### src/rtl/us_interp.sv
// ============================================================================
// Module      : us_interp
// Description : Parametrised baseband upsampler. Takes W-bit symbols over a
//               valid/ready handshake into a one-entry holding buffer and
//               emits one output word per enabled clock. Each symbol is
//               followed by L-1 fill words. The fill is either zeros
//               (zero-insertion, i_mode=0) or the repeated symbol
//               (sample-and-hold, i_mode=1).
// Revision    : 1.0 - initial release
// ----------------------------------------------------------------------------
// Parameters  : W      symbol / output width in bits (>= 1)
//               L      upsampling factor (>= 2, any integer)
// Ports       : clk         rising-edge clock
//               rst_n       asynchronous active-low reset
//               i_en        run enable; low freezes o_dout and clears phase
//               i_mode      0 = zero-insertion, 1 = sample-and-hold
//               i_din       input symbol
//               i_din_vld   input symbol valid
//               o_din_rdy   holding buffer empty, symbol can be taken
//               o_dout      upsampled output word
//               o_dout_vld  o_dout is a live word this cycle
//               o_dout_stb  o_dout carries a new symbol (phase 0)
//               o_underrun  one-cycle pulse: phase 0 reached, buffer empty
// Options     : US_SYNC_EN  when defined, i_en and i_mode each pass through
//                           a two-flop synchronizer (reset to 0) before use
// ============================================================================
`default_nettype none

module us_interp #(
  parameter int W = 2,
  parameter int L = 4
) (
  input  logic         clk,
  input  logic         rst_n,
  input  logic         i_en,
  input  logic         i_mode,
  input  logic [W-1:0] i_din,
  input  logic         i_din_vld,
  output logic         o_din_rdy,
  output logic [W-1:0] o_dout,
  output logic         o_dout_vld,
  output logic         o_dout_stb,
  output logic         o_underrun
);

  // Phase counter width is derived from L and is not meant to be overridden.
  localparam int CNT_W = (L > 1) ? $clog2(L) : 1;
  localparam logic [CNT_W-1:0] c_CNT_LAST = CNT_W'(L - 1);

  // --------------------------------------------------------------------------
  // Control inputs: direct or synchronized
  // --------------------------------------------------------------------------
  logic w_en;
  logic w_mode;

`ifdef US_SYNC_EN
  logic r_en_s1;
  logic r_en_s2;
  logic r_mode_s1;
  logic r_mode_s2;

  always_ff @(posedge clk or negedge rst_n) begin
    if (!rst_n) begin
      r_en_s1   <= 1'b0;
      r_en_s2   <= 1'b0;
      r_mode_s1 <= 1'b0;
      r_mode_s2 <= 1'b0;
    end else begin
      r_en_s1   <= i_en;
      r_en_s2   <= r_en_s1;
      r_mode_s1 <= i_mode;
      r_mode_s2 <= r_mode_s1;
    end
  end

  assign w_en   = r_en_s2;
  assign w_mode = r_mode_s2;
`else
  assign w_en   = i_en;
  assign w_mode = i_mode;
`endif

  // --------------------------------------------------------------------------
  // State
  // --------------------------------------------------------------------------
  logic [CNT_W-1:0] r_cnt;
  logic [W-1:0]     r_hold;
  logic             r_buf_full;
  logic [W-1:0]     r_last;
  logic [W-1:0]     r_dout;
  logic             r_dout_vld;
  logic             r_dout_stb;
  logic             r_underrun;

  logic w_accept;
  logic w_phase0;
  logic w_consume;

  // Ready comes straight from the buffer flag, so there is no combinational
  // path from i_din_vld to o_din_rdy. Because ready is low whenever the
  // buffer is full, accept and consume can never happen on the same edge.
  assign w_accept  = i_din_vld & ~r_buf_full;
  assign w_phase0  = (r_cnt == '0);
  assign w_consume = w_en & w_phase0 & r_buf_full;

  // Phase counter: wraps at L-1 while enabled, parks at 0 while disabled so
  // the first enabled cycle always lands on phase 0.
  always_ff @(posedge clk or negedge rst_n) begin
    if (!rst_n) begin
      r_cnt <= '0;
    end else if (!w_en) begin
      r_cnt <= '0;
    end else if (r_cnt == c_CNT_LAST) begin
      r_cnt <= '0;
    end else begin
      r_cnt <= r_cnt + 1'b1;
    end
  end

  // One-entry holding buffer. Acceptance does not depend on enable.
  always_ff @(posedge clk or negedge rst_n) begin
    if (!rst_n) begin
      r_hold     <= '0;
      r_buf_full <= 1'b0;
    end else begin
      if (w_accept) begin
        r_hold     <= i_din;
        r_buf_full <= 1'b1;
      end else if (w_consume) begin
        r_buf_full <= 1'b0;
      end
    end
  end

  // Output path. At phase 0 a buffered symbol is emitted and remembered in
  // r_last for sample-and-hold fill; an empty buffer emits zero, clears
  // r_last (so hold-mode fill is also zero) and flags an underrun.
  // While disabled o_dout keeps its last value.
  always_ff @(posedge clk or negedge rst_n) begin
    if (!rst_n) begin
      r_dout     <= '0;
      r_last     <= '0;
      r_dout_vld <= 1'b0;
      r_dout_stb <= 1'b0;
      r_underrun <= 1'b0;
    end else begin
      r_dout_vld <= w_en;
      if (w_en) begin
        if (w_phase0) begin
          if (r_buf_full) begin
            r_dout     <= r_hold;
            r_last     <= r_hold;
            r_dout_stb <= 1'b1;
            r_underrun <= 1'b0;
          end else begin
            r_dout     <= '0;
            r_last     <= '0;
            r_dout_stb <= 1'b0;
            r_underrun <= 1'b1;
          end
        end else begin
          r_dout     <= w_mode ? r_last : '0;
          r_dout_stb <= 1'b0;
          r_underrun <= 1'b0;
        end
      end else begin
        r_dout_stb <= 1'b0;
        r_underrun <= 1'b0;
      end
    end
  end

  assign o_din_rdy  = ~r_buf_full;
  assign o_dout     = r_dout;
  assign o_dout_vld = r_dout_vld;
  assign o_dout_stb = r_dout_stb;
  assign o_underrun = r_underrun;

endmodule

`default_nettype wire
### config.mk
export PLATFORM = asap7
export DESIGN_NAME = us_interp
export DESIGN_NICKNAME = d
export VERILOG_FILES = /design/src/rtl/us_interp.sv
export SDC_FILE = /design/constraint.sdc
export NUM_CORES = 1
export LEC_CHECK = 0
export BUFFER_PORTS_ARGS = -buffer_cell BUFx2_ASAP7_75t_R
export CAP_MARGIN = 20
export CELL_PAD_IN_SITES_DETAIL_PLACEMENT = 1
export CELL_PAD_IN_SITES_GLOBAL_PLACEMENT = 1
export CORE_MARGIN = 1
export CORE_UTILIZATION = 37
export CORNER = BC
export DETAILED_ROUTE_END_ITERATION = 7
export PLACE_DENSITY_LB_ADDON = 0.1
export SYNTH_ARGS = -nofsm -noshare
export SYNTH_HDL_FRONTEND = slang
export SYNTH_SLANG_ARGS = --single-unit
### constraint.sdc
# times in ps, capacitances in fF
create_clock -name clk -period 134 [get_ports clk]
set_clock_uncertainty 15 [all_clocks]
set_input_delay 6.7 -clock clk [delete_from_list [all_inputs] [get_ports clk]]
set_output_delay 6.7 -clock clk [all_outputs]
set_load 10 [all_outputs]
# Yosys cells after proc, flatten, opt, wreduce, memory -nomap -nowiden
# Cells that the tools add are included.
[op_classes]
bitwise_logic = 4
reduce_logical = 3
n_mux = 13
eq_ne = 1
n_addsub = 1
[ops]
columns = ["cell", "count"]
rows = [
  ["2-to-1 mux 2 bit", 5],
  ["2-to-1 mux 1 bit", 8],
  ["AND 1 bit", 3],
  ["adder 2 x 1 -> 2 bit (second input constant)", 1],
  ["equality test 2 bit (second input constant)", 1],
  ["logical NOT 2 bit", 1],
  ["AND reduction 2 bit", 1],
  ["nonzero test 2 bit", 1],
  ["inverter 1 bit", 1],
]
[totals]
in_bits = 7
regBits = 12
elab_cells = 30

# Depth between registers and ports, before layout
# Gate-level depths: netlist (run 1).
[logic_depth]
word_depth = 5
mapped_depth = 4
ltp_nobuf = 3

# Least setup slack after synthesis (run 1)
# OpenSTA, ideal clock, no wires.
[synth_timing]
path_kind = "register to register"
start = "register r_buf_full"
end = "register r_dout[1] (netlist: o_dout[1])"
stages_incl_launch_ff = 5
setup_slack_ps = -40.3
required_ps = 104.1
setup_time_ps = 14.9
arrival_time_ps = 144.4
synth_period_minus_slack_ps = 174.3
path_cell_list = "DFFASRHQNx1 INVx1 AND3x1 BUFx6f AO221x2"
[synth_between]
elab_chain_cells = 2
[synth_lines]
columns = ["item", "line", "source"]
rows = [
  ["start, declared", "88", "logic r_buf_full;"],
  ["start signal, assigned", "124", "r_buf_full <= 1'b0;"],
  ["start signal, assigned", "128", "r_buf_full <= 1'b1;"],
  ["start signal, assigned", "130", "r_buf_full <= 1'b0;"],
  ["2-to-1 mux 2 bit", "150", "if (r_buf_full) begin"],
  ["2-to-1 mux 2 bit", "149", "if (w_phase0) begin"],
  ["end signal, assigned", "151", "r_dout <= r_hold;"],
  ["end signal, assigned", "162", "r_dout <= w_mode ? r_last : '0;"],
  ["end, declared", "90", "logic [W-1:0] r_dout;"],
]
# Every way passes these cells.
# A chain may end at the register's enable or synchronous reset.

# Worst setup path after layout (run 1)
[layout_timing]
start = "register r_cnt[0]"
end = "register r_buf_full"
[layout_between]
elab_chain_cells = 4
[layout_lines]
columns = ["item", "line", "source"]
rows = [
  ["start, declared", "86", "logic [CNT_W-1:0] r_cnt;"],
  ["start signal, assigned", "116", "r_cnt <= r_cnt + 1'b1;"],
  ["logical NOT 2 bit", "103", "assign w_phase0 = (r_cnt == '0);"],
  ["AND 1 bit (2 in series)", "104", "assign w_consume = w_en & w_phase0 & r_buf_full;"],
  ["nonzero test 2 bit (no source line)", "--", ""],
]
# Every way passes these cells.

==> results of run 1 <==
==> flip-flops by register name, indices dropped and copies added (netlist names) <==
name        cells
o_underrun      1
r_buf_full      1
r_last          2
r_hold          2
r_cnt           2
o_dout          2
o_dout_vld      1
o_dout_stb      1
==> final cells by class <==
cell class	count	area [sq um]	area share
Timing Repair Buffer	36	2.858	0.2414
Clock buffer	3	0.2187	0.01847
Tap cell	32	0.9331	0.07882
Inverter	12	0.5249	0.04433
Multi-Input combinational cell	19	2.231	0.1884
Sequential cell	12	4.549	0.3842
Tie cell	12	0.5249	0.04433
==> cell usage after synthesis <==
library cell,count
BUFx6f_ASAP7_75t_R,1
AOI21x1_ASAP7_75t_R,1
TIEHIx1_ASAP7_75t_R,1
AND3x1_ASAP7_75t_R,2
AND4x2_ASAP7_75t_R,2
AND2x2_ASAP7_75t_R,2
DFFASRHQNx1_ASAP7_75t_R,12
AO221x2_ASAP7_75t_R,2
AO21x1_ASAP7_75t_R,2
NOR2x1_ASAP7_75t_R,2
XOR2x2_ASAP7_75t_R,1
INVx1_ASAP7_75t_R,12
AO22x1_ASAP7_75t_R,2
AND2x4_ASAP7_75t_R,1
NAND2x1_ASAP7_75t_R,2
==> cell usage in the layout (no fill, tap or decap) <==
cell type / synthesis / layout
AND4x2_ASAP7_75t_R: 2 / 2
AND3x1_ASAP7_75t_R: 2 / 1
AO22x1_ASAP7_75t_R: 2 / 2
DFFASRHQNx1_ASAP7_75t_R: 12 / 12
NOR2x1_ASAP7_75t_R: 2 / 2
BUFx2_ASAP7_75t_R: 0 / 31
AND2x4_ASAP7_75t_R: 1 / 1
NAND2x1_ASAP7_75t_R: 2 / 2
AOI21x1_ASAP7_75t_R: 1 / 1
BUFx3_ASAP7_75t_R: 0 / 6
XOR2x2_ASAP7_75t_R: 1 / 1
TIEHIx1_ASAP7_75t_R: 1 / 12
AND3x4_ASAP7_75t_R: 0 / 1
AND2x2_ASAP7_75t_R: 2 / 2
AO21x1_ASAP7_75t_R: 2 / 2
BUFx6f_ASAP7_75t_R: 1 / 2
AO221x2_ASAP7_75t_R: 2 / 2
INVx1_ASAP7_75t_R: 12 / 12
==> what timing repair did <==
action | 4_1_cts | 5_1_grt
hold buffers | 18 | 0
setup buffers | 1 | 0
resized for setup | 4 | 4
endpoints found under the setup margin | 7 | 9
hold endpoints to repair | 20 | 0
pin swaps | 1 | 2
==> metal layers <==
layer  routed length (um)  track usage  up-vias
M1                      -            -      226
M2                     51      0.09450      303
M3                     83       0.1110       26
M4                     10      0.02100       13
M5                      9      0.03689        0
M6                      0            0        0
M7                      0            0        -
==> critical path, stage by stage (launching register included) <==
cell	delay (ps)
DFFASRHQNx1_ASAP7_75t_R	50
AND2x4_ASAP7_75t_R	19
AND3x4_ASAP7_75t_R	18
BUFx6f_ASAP7_75t_R	13
AOI21x1_ASAP7_75t_R	8
==> per-stage QoR <==
step / setup TNS [ps] / std cells / hold WS (ps) / cell area (sq um)
3_3_place_gp: -13.07 / 104 / -3.587 / 9.958
2_1_floorplan: -238.4 / 56 / -25.20 / 7.859
3_5_place_dp: -21.51 / 104 / -3.742 / 9.958
5_1_grt: -41.74 / 126 / 0.6313 / 11.84
4_1_cts: -18.80 / 126 / 1.033 / 11.66
6_report: -19.32 / 126 / 1.566 / 11.84
==> power groups by stage <==
stage / sequential [uW] / combinational [uW] / clock (uW)
2_1_floorplan: 169 / 91.7 / 0
3_3_place_gp: 161 / 131 / 0
3_5_place_dp: 162 / 132 / 0
4_1_cts: 159 / 150 / 71.6
5_1_grt: 161 / 161 / 77.9
6_report: 159 / 156 / 71.2
==> logic make-up after synthesis <==
logic type      Yosys count
flops                    12
simple gates             11
buf+inv                  13
xor+xnor                  1
compound gates            7
other cells               1
==> worst min-delay path by stage <==
stage | slack, ps | from | endpoint | cells past startpoint
after floorplan | -25 | rst_n | o_dout[0] | 0
after global placement | -4 | rst_n | o_dout[1] | 1
after detailed placement | -4 | rst_n | o_dout[1] | 1
after CTS | 1 | i_mode | o_dout[1] | 4
after global routing | 0.6 | i_mode | o_dout[1] | 4
final | 2 | i_mode | o_dout[1] | 4
==> impl_table.tex, run 1 <==
\begin{tabular}{lr}
\hline
Metric & Value \\
\hline
\multicolumn{2}{l}{\textbf{Logic synthesis}} \\
Simple-gate share of the synthesized area & 0.1462 \\
Sequential share of the synthesized area & 0.6166 \\
Adder-cell area share of the yosys netlist & 0 \\
Total standard cell area after synthesis & 7.377 sq um \\
Xor and xnor area share after synthesis & 0.02174 \\
Number of warning messages in the yosys log & 1 \\
Area share of the leading cell type in the synthesized netlist & 0.6166 \\
Cell count after synthesis & 45 \\
Area leader, netlist & DFFASRHQNx1\_ASAP7\_75t\_R \\
Synthesized flop and latch total & 12 \\
Post-Synthesis Mean Instance Area & 0.1639 sq um \\
Cell types with the largest area share after synthesis & DFFASRHQNx1\_ASAP7\_75t\_R, INVx1\_ASAP7\_75t\_R, AO221x2\_ASAP7\_75t\_R \\
Synthesized-area fraction occupied by ao, oa, aoi and oai cells & 0.1186 \\
Number of distinct standard cells referenced by the synthesized netlist & 15 \\
Main combinational cell family by area after synthesis & simple AND/OR/NAND/NOR gates \\
\multicolumn{2}{l}{\textbf{CTS}} \\
Later-pin clock latency in the skew report & 29 ps \\
Clock buffer depth & 2 \\
Number of buffers created by CTS & 3 \\
Clock tree from TritonCTS & built \\
Clk pin slew, worst setup/hold paths & 15 ps \\
TritonCTS sink count & 12 \\
CTS root buf & BUFx2\_ASAP7\_75t\_R \\
Clock H-tree levels & 1 \\
\multicolumn{2}{l}{\textbf{Placed design}} \\
Placer Congestion & 0.4611 \\
Number of buffer cells added on primary ports & 12 \\
Post-Place Setup Slack & -5.999 ps \\
Final HPWL DP & 99.30 um \\
\multicolumn{2}{l}{\textbf{Worst hold path}} \\
Worst hold path type & input pin to register \\
\multicolumn{2}{l}{\textbf{Cells and area}} \\
Synth-to-layout area growth & 60.49\% \\
Number of nets in the layout & 103 \\
Share of layout cells above drive strength 1 & 0.5106 \\
Antenna diode count & 0 \\
Fillers & 151 \\
Final Util & 0.6189 \\
\multicolumn{2}{l}{\textbf{Setup path}} \\
Cell count of the worst reg-to-reg path & 4 \\
Reg-to-reg startpoint & r\_cnt[0] \\
Kind of capture point of the worst setup path & register \\
Worst setup SP type & register \\
Worst flop-to-flop path endpoint & r\_buf\_full \\
CP endpoint & r\_buf\_full \\
Kind of critical path & register to register \\
Required @ worst endpoint & 135 ps \\
Internal reg-to-reg setup slack & -4 ps \\
Worst endpoint data arrival time & 140 ps \\
Worst setup path start & r\_cnt[0] \\
Crit Path Max Fanout & 5 \\
\multicolumn{2}{l}{\textbf{Global routing}} \\
Total congestion overflow after global routing & 0 \\
Number of global-route vias before repair & 587 \\
Pin count of the biggest net entering global routing & 13 \\
Overall Global Routing Usage & 0.05347 \\
Global-route wire length before repair & 262 um \\
\multicolumn{2}{l}{\textbf{Power}} \\
LEAKAGE & 0.005248 uW \\
Clock share of power & 0.184 \\
Register share of total power & 0.413 \\
Highest ir drop seen on vdd & 7.822 mV \\
Share of total power in combinational logic & 0.403 \\
Reported net switching power & 141.9 uW \\
P\_int & 244.0 uW \\
Switching share of power & 0.3677 \\
Post-route total power & 385.9 uW \\
Power density relative to cell area & 32600 nW/um\^{}2 \\
\multicolumn{2}{l}{\textbf{Floorplan}} \\
I/O pin cnt & 13 \\
Die Footprint & 41.80 sq um \\
Number of core rows & 16 \\
Effective utilization at floorplan & 0.3856 \\
Area of the placeable core & 19.13 sq um \\
DIE HEIGHT & 6.465 um \\
Chip Width & 6.465 um \\
\multicolumn{2}{l}{\textbf{Drt}} \\
Iter 0 DRT Violations & 2 \\
Detailed Route WL & 155 um \\
Routed length per placed instance & 1.230 um \\
Avg Vias per Cell & 4.508 \\
Antenna-violating nets left & 0 \\
DR pass1 iterations & 2 \\
Count of vias placed by the detailed router & 568 \\
Post-route DRC violation count & 0 \\
\multicolumn{2}{l}{\textbf{STA}} \\
Unrepaired setup endpoints after global routing & yes \\
Worst setup slack after layout & -4.340 ps \\
Final-report setup violation count & 7 \\
Number of hold violations in the final report & 0 \\
Max frequency & 7.229 GHz \\
Final min period & 138.3 ps \\
Count of pins over their slew limit & 0 \\
Post-route clock period utilization & 1.032 \\
Transition time at the pin with the least slew margin & 38.93 ps \\
Worst relative slew slack & 0.8783 \\
\multicolumn{2}{l}{\textbf{Run status}} \\
Outcome & finished with violations \\
Failing checks & setup timing \\
\multicolumn{2}{l}{\textbf{Job}} \\
Max-cap violation count & 0 \\
\hline
\end{tabular}
Note: power is estimated with default switching activity, not from simulation.
==> run 2: changes to the inputs <==
--- a/config.mk
+++ b/config.mk
@@ -13,6 +13,7 @@
 export CORE_UTILIZATION = 37
 export CORNER = BC
 export DETAILED_ROUTE_END_ITERATION = 7
+export MAX_ROUTING_LAYER = M5
 export PLACE_DENSITY_LB_ADDON = 0.1
 export SYNTH_ARGS = -nofsm -noshare
 export SYNTH_HDL_FRONTEND = slang
==> run 2 against run 1 <==
- the flow still finishes with violations (setup timing)
- first-iteration DRC count rose to 3.0 times the previous value
- critical path depth did not move
- die area did not move
- global-route usage rose by 1.6 points
- highest routed layer unchanged
==> impl_table.tex, run 2 (same netlist as run 1, synthesis figures left out) <==
\begin{tabular}{lr}
\hline
Metric & Value \\
\hline
\multicolumn{2}{l}{\textbf{CTS}} \\
Clock tree from TritonCTS & built \\
CTS root buf & BUFx2\_ASAP7\_75t\_R \\
Clock H-tree levels & 1 (unchanged) \\
Number of buffers created by CTS & 3 (unchanged) \\
TritonCTS sink count & 12 (unchanged) \\
Clock buffer depth & 2 (unchanged) \\
Later-pin clock latency in the skew report & 30 ps (about the same) \\
Clk pin slew, worst setup/hold paths & 15 ps (about the same) \\
\multicolumn{2}{l}{\textbf{Power}} \\
Power density relative to cell area & 32630 nW/um\^{}2 (about the same) \\
Highest ir drop seen on vdd & 7.823 mV (about the same) \\
LEAKAGE & 0.005248 uW (unchanged) \\
\multicolumn{2}{l}{\textbf{Setup path}} \\
Kind of capture point of the worst setup path & register \\
Crit Path Max Fanout & 5 (unchanged) \\
Required @ worst endpoint & 136 ps (about the same) \\
Worst endpoint data arrival time & 140 ps (about the same) \\
Kind of critical path & register to register \\
Worst setup SP type & register \\
\multicolumn{2}{l}{\textbf{Run status}} \\
Outcome & finished with violations \\
Failing checks & setup timing \\
\multicolumn{2}{l}{\textbf{Global routing}} \\
Overall Global Routing Usage & 0.06976 (+0.01629) \\
Number of global-route vias before repair & 585 (-0.34\%) \\
Global-route wire length before repair & 264 um (+0.76\%) \\
Total congestion overflow after global routing & 0 (unchanged) \\
Pin count of the biggest net entering global routing & 13 (unchanged) \\
\multicolumn{2}{l}{\textbf{STA}} \\
Count of pins over their slew limit & 0 (unchanged) \\
Number of hold violations in the final report & 0 (unchanged) \\
Hold WS & 1.713 ps (+0.1464 ps) \\
Unrepaired setup endpoints after global routing & yes \\
Transition time at the pin with the least slew margin & 38.86 ps (-0.06924 ps) \\
Final-report setup violation count & 7 (unchanged) \\
Final min period & 137.8 ps (-0.5037 ps) \\
Worst relative slew slack & 0.8786 (about the same) \\
Worst setup slack after layout & -3.837 ps (+0.5037 ps) \\
Post-route clock period utilization & 1.029 (-0.003759) \\
Max frequency & 7.255 GHz (+0.37\%) \\
\multicolumn{2}{l}{\textbf{Drt}} \\
Detailed Route WL & 156 um (+0.65\%) \\
DR pass1 iterations & 2 (unchanged) \\
Avg Vias per Cell & 4.579 (+1.6\%) \\
Antenna-violating nets left & 0 (unchanged) \\
Routed length per placed instance & 1.238 um (+0.65\%) \\
Iter 0 DRT Violations & 6 (+4) \\
Count of vias placed by the detailed router & 577 (+1.6\%) \\
Post-route DRC violation count & 0 (unchanged) \\
\multicolumn{2}{l}{\textbf{Cells and area}} \\
Share of layout cells above drive strength 1 & 0.5106 (unchanged) \\
Top library cells by usage in the layout, fill and taps aside & BUFx2\_ASAP7\_75t\_R, INVx1\_ASAP7\_75t\_R, DFFASRHQNx1\_ASAP7\_75t\_R, TIEHIx1\_ASAP7\_75t\_R, BUFx3\_ASAP7\_75t\_R \\
Layout Cell Area excl Fill & 11.84 sq um (unchanged) \\
Antenna diode count & 0 (unchanged) \\
Number of nets in the layout & 103 (unchanged) \\
Leading cell type in the layout, fill and taps excluded & BUFx2\_ASAP7\_75t\_R \\
Synth-to-layout area growth & 60.49\% (unchanged) \\
\multicolumn{2}{l}{\textbf{Placed design}} \\
Placer Congestion & 0.5031 (+9.1\%) \\
Final HPWL DP & 99.30 um (unchanged) \\
Area after DPL & 9.958 sq um (unchanged) \\
Number of buffer cells added on primary ports & 12 (unchanged) \\
\multicolumn{2}{l}{\textbf{Floorplan}} \\
Chip Width & 6.465 um (unchanged) \\
Effective utilization at floorplan & 0.3856 (unchanged) \\
Die Footprint & 41.80 sq um (unchanged) \\
Area of the placeable core & 19.13 sq um (unchanged) \\
DIE HEIGHT & 6.465 um (unchanged) \\
I/O pin cnt & 13 (unchanged) \\
Number of core rows & 16 (unchanged) \\
\multicolumn{2}{l}{\textbf{Job}} \\
Max-cap violation count & 0 (unchanged) \\
\multicolumn{2}{l}{\textbf{Worst hold path}} \\
Worst hold path type & input pin to register \\
\hline
\end{tabular}
-- run 2: cell counts in the layout (fill, tap and decap cells not counted) --
Identical to the previous run, type by type.
-- run 2: repair_timing --
| item | 4_1_cts | 5_1_grt |
|---|---|---|
| setup buffers | 1 | 0 |
| endpoints found under the setup margin | 7 | 9 |
| pin swaps | 1 | 2 |
| gates resized for setup | 4 | 4 |
| hold buffers | 18 | 0 |
| endpoints found under the hold margin | 20 | 0 |
-- run 2: layer usage --
layer	vias up	routed length (um)	GRT usage
M7	-	0	-
M5	0	9	0.03586
M3	27	82	0.1126
M2	312	57	0.09633
M4	12	6	0.01800
M1	226	-	-
M6	0	0	-
-- run 2: critical path, cell delays in order, from the launching register on --
cell	delay, ps
DFFASRHQNx1_ASAP7_75t_R	50
AND2x4_ASAP7_75t_R	19
AND3x4_ASAP7_75t_R	18
BUFx6f_ASAP7_75t_R	13
AOI21x1_ASAP7_75t_R	8
-- run 2: worst paths after layout --
check / end / slack (ps) / cells past startpoint / start
setup / recovery: r_buf_full / -4 / 4 / r_cnt[0]
hold / removal: o_dout[1] / 2 / 4 / i_mode
setup reg to reg: r_buf_full / -4 / 4 / r_cnt[0]
hold reg to reg: r_last[1] / 32 / 2 / r_last[1]
max in group asynchronous: r_cnt[1] / 83 / 5 / rst_n
min in group asynchronous: r_hold[1] / 10 / 5 / rst_n
-- run 2: area by class of cell --
cell class	count	area [sq um]
fillers	151	7.290
flip-flops and latches	12	4.549
repair buffers	36	2.858
multi-input cells	19	2.231
well taps	32	0.9331
inverters	12	0.5249
tie cells	12	0.5249
clock buffers	3	0.2187
-- run 2: power breakdown --
group / internal [uW] / switching (uW)
Combinational: 69.4 / 86.1
Clock: 30.3 / 41.3
Sequential: 144 / 14.9
Total: 244 / 142
-- run 2: through the flow --
stage	instances	setup WS (ps)	utilization	setup TNS, ps	total power, uW
6_report	126	-3.837	0.6189	-18.78	386.3
5_1_grt	126	-7.103	0.6189	-40.66	399.7
4_1_cts	126	-4.082	0.6098	-18.97	380.7
3_5_place_dp	104	-6.017	0.5206	-21.63	293.4
3_3_place_gp	104	-4.682	0.5206	-13.18	292.4
2_1_floorplan	56	-39.21	-	-238.4	260.9
==> run 3: changes to the inputs <==
--- a/config.mk
+++ b/config.mk
@@ -10,8 +10,9 @@
 export CELL_PAD_IN_SITES_DETAIL_PLACEMENT = 1
 export CELL_PAD_IN_SITES_GLOBAL_PLACEMENT = 1
 export CORE_MARGIN = 1
-export CORE_UTILIZATION = 37
+export CORE_UTILIZATION = 39
 export CORNER = BC
+export CTS_BUF_LIST = BUFx8_ASAP7_75t_R
 export DETAILED_ROUTE_END_ITERATION = 7
 export MAX_ROUTING_LAYER = M5
 export PLACE_DENSITY_LB_ADDON = 0.1
==> run 3 against run 2 <==
- the flow still finishes with violations (setup timing)
- cell area grew 5.7%
- combinational power grew 5%
- register-to-register slack lost 3 ps
- sequential share of layout area shrank 2.1 points
- setup slack lost 2.5 ps
- critical path type unchanged
- via count grew 3.3%
- fmax shrank 1.8%
- worst hold slack lost 1.2 ps
- sequential cell count is the same
- critical path depth shrank 1
- total power grew 32%
==> impl_table.tex, run 3 (same netlist as run 1, synthesis figures left out) <==
\begin{tabular}{lr}
\hline
Metric & Value \\
\hline
\multicolumn{2}{l}{\textbf{Cells and area}} \\
Top library cells by usage in the layout, fill and taps aside & BUFx2\_ASAP7\_75t\_R, INVx1\_ASAP7\_75t\_R, DFFASRHQNx1\_ASAP7\_75t\_R, TIEHIx1\_ASAP7\_75t\_R, BUFx3\_ASAP7\_75t\_R \\
Number of nets in the layout & 104 (+0.97\%) \\
Area of the multi-input gates & 2.347 sq um (+5.2\%) \\
Final Util & 0.7150 (+0.09610) \\
Total area of sequential cells & 4.549 sq um (unchanged) \\
Leading cell type in the layout, fill and taps excluded & BUFx2\_ASAP7\_75t\_R \\
Layout Cell Area excl Fill & 12.51 sq um (+5.7\%) \\
Fillers & 147 (-2.6\%) \\
Share of layout cells above drive strength 1 & 0.5313 (+0.02061) \\
Synth-to-layout area growth & 69.58\% \\
Non-filler cells, final & 126 (unchanged) \\
Antenna diode count & 0 (unchanged) \\
\multicolumn{2}{l}{\textbf{STA}} \\
Max frequency & 7.125 GHz (-1.8\%) \\
Final min period & 140.4 ps (+2.519 ps) \\
Unrepaired setup endpoints after global routing & yes \\
Worst setup slack after layout & -6.356 ps (-2.519 ps) \\
Worst relative slew slack & 0.8803 (+0.001785) \\
Final-report setup violation count & 7 (unchanged) \\
Number of hold violations in the final report & 0 (unchanged) \\
Count of pins over their slew limit & 0 (unchanged) \\
Transition time at the pin with the least slew margin & 38.29 ps (-0.5711 ps) \\
Post-route clock period utilization & 1.047 (+0.01880) \\
\multicolumn{2}{l}{\textbf{Drt}} \\
Iter 0 DRT Violations & 4 (-2) \\
Avg Vias per Cell & 4.730 (+3.3\%) \\
Count of vias placed by the detailed router & 596 (+3.3\%) \\
Antenna-violating nets left & 0 (unchanged) \\
Routed length per placed instance & 1.571 um (+27\%) \\
DR pass1 iterations & 3 (+1) \\
Post-route DRC violation count & 0 (unchanged) \\
Detailed Route WL & 198 um (+27\%) \\
\multicolumn{2}{l}{\textbf{Placed design}} \\
Cell count after placement & 103 (-0.96\%) \\
Area after DPL & 9.987 sq um (+0.29\%) \\
Number of buffer cells added on primary ports & 12 (unchanged) \\
Final HPWL DP & 103.5 um (+4.2\%) \\
Placer Congestion & 0.5118 (+1.7\%) \\
\multicolumn{2}{l}{\textbf{Floorplan}} \\
I/O pin cnt & 13 (unchanged) \\
Area of the placeable core & 17.50 sq um (-8.5\%) \\
Chip Width & 6.349 um (-1.8\%) \\
Number of core rows & 15 (-1) \\
DIE HEIGHT & 6.349 um (-1.8\%) \\
Die Footprint & 40.31 sq um (-3.6\%) \\
Effective utilization at floorplan & 0.4216 (+0.03599) \\
\multicolumn{2}{l}{\textbf{Power}} \\
Register share of total power & 0.318 (-0.094) \\
Post-route total power & 509.1 uW (+32\%) \\
Reported net switching power & 157.7 uW (+11\%) \\
Highest ir drop seen on vdd & 12.16 mV (+55\%) \\
P\_int & 351.4 uW (+44\%) \\
Share of total power in combinational logic & 0.320 (-0.083) \\
Power density relative to cell area & 40690 nW/um\^{}2 (+25\%) \\
LEAKAGE & 0.006023 uW (+15\%) \\
Clock share of power & 0.363 (+0.178) \\
Switching share of power & 0.3098 (-0.05847) \\
\multicolumn{2}{l}{\textbf{CTS}} \\
Later-pin clock latency in the skew report & 33 ps (+3 ps) \\
Clk pin slew, worst setup/hold paths & 9 ps (-5 ps) \\
Clock buffer depth & 2 (unchanged) \\
TritonCTS sink count & 12 (unchanged) \\
CTS root buf & BUFx8\_ASAP7\_75t\_R \\
Number of buffers created by CTS & 3 (unchanged) \\
Clock H-tree levels & 1 (unchanged) \\
Clock tree from TritonCTS & built \\
\multicolumn{2}{l}{\textbf{Worst hold path}} \\
Worst hold path type & input pin to register \\
Count of cells along the worst hold path & 4 (unchanged) \\
\multicolumn{2}{l}{\textbf{Setup path}} \\
Cell count of the worst reg-to-reg path & 3 (-1) \\
Worst endpoint data arrival time & 144 ps (+5 ps) \\
Worst setup SP type & register \\
Required @ worst endpoint & 138 ps (+2 ps) \\
Kind of capture point of the worst setup path & register \\
Kind of critical path & register to register \\
Crit Path Max Fanout & 4 (-1) \\
\multicolumn{2}{l}{\textbf{Global routing}} \\
Number of global-route vias before repair & 631 (+7.9\%) \\
Total congestion overflow after global routing & 0 (unchanged) \\
Global-route wire length before repair & 296 um (+12\%) \\
Overall Global Routing Usage & 0.08151 (+0.01175) \\
Pin count of the biggest net entering global routing & 13 (unchanged) \\
\multicolumn{2}{l}{\textbf{Run status}} \\
Failing checks & setup timing \\
Outcome & finished with violations \\
\multicolumn{2}{l}{\textbf{Job}} \\
Max-cap violation count & 0 (unchanged) \\
\hline
\end{tabular}
## run 3: cell count changes in the layout (fill, tap and decap cells not counted)
cell                 change
AND2x4_ASAP7_75t_R       +1
AND2x2_ASAP7_75t_R       -1
BUFx8_ASAP7_75t_R        +4
BUFx3_ASAP7_75t_R        -1
BUFx6f_ASAP7_75t_R       +1
BUFx2_ASAP7_75t_R        -2
NAND2x1_ASAP7_75t_R      -1
NAND2x2_ASAP7_75t_R      +1
## run 3: repair_timing
action                                  CTS  global route
hold buffers                             18             0
gates cloned                              0             0
setup buffers                             0             1
pin swaps                                 3             1
endpoints found under the setup margin    8             9
gates resized for setup                  10             1
hold endpoints to repair                 20             0
## run 3: path summary, 6_finish.rpt
kind	start	end	slack, ps
max in group asynchronous	rst_n	r_last[0]	86
min in group asynchronous	rst_n	r_buf_full	7
setup reg to reg	r_cnt[1]	o_dout[1]	-6
hold reg to reg	r_last[0]	r_last[0]	33
hold / removal	i_din_vld	r_hold[1]	0.5
setup / recovery	r_cnt[1]	o_dout[1]	-6
## run 3: worst max-delay path, stage by stage, from the launching register on
cell,delay (ps)
DFFASRHQNx1_ASAP7_75t_R,53
NAND2x1_ASAP7_75t_R,16
AND4x2_ASAP7_75t_R,26
AO221x2_ASAP7_75t_R,16
## run 3: cell type report
type,instances,area share
flip-flops and latches,12,0.3636
clock buffers,4,0.05594
inverters,12,0.04196
repair buffers,37,0.2389
multi-input cells,19,0.1876
tie cells,12,0.04196
well taps,30,0.06993
## run 3: stage by stage
stage          setup slack, ps  setup TNS (ps)  hold WS, ps
2_1_floorplan           -39.21          -238.4       -25.20
5_1_grt                 -7.917          -43.00       0.3739
6_report                -6.356          -28.33       0.4922
3_3_place_gp            -4.639          -12.83       -3.622
4_1_cts                 -3.879          -17.86       0.5172
3_5_place_dp            -6.371          -21.57       -3.681
## run 3: power by group through the flow
stage	Clock (uW)	Sequential [uW]	Combinational (uW)
finish	185	162	163
global route	189	163	168
CTS	185	160	155
detailed placement	0	162	134
global placement	0	161	132
floorplan	0	169	91.7
## run 3: metal layers
metal	vias to the layer above	global-route usage	routed length, um
M7	-	-	0
M6	0	-	0
M5	0	0.03372	7
M4	11	0.02371	12
M3	31	0.1337	110
M2	325	0.1143	67
M1	229	-	-
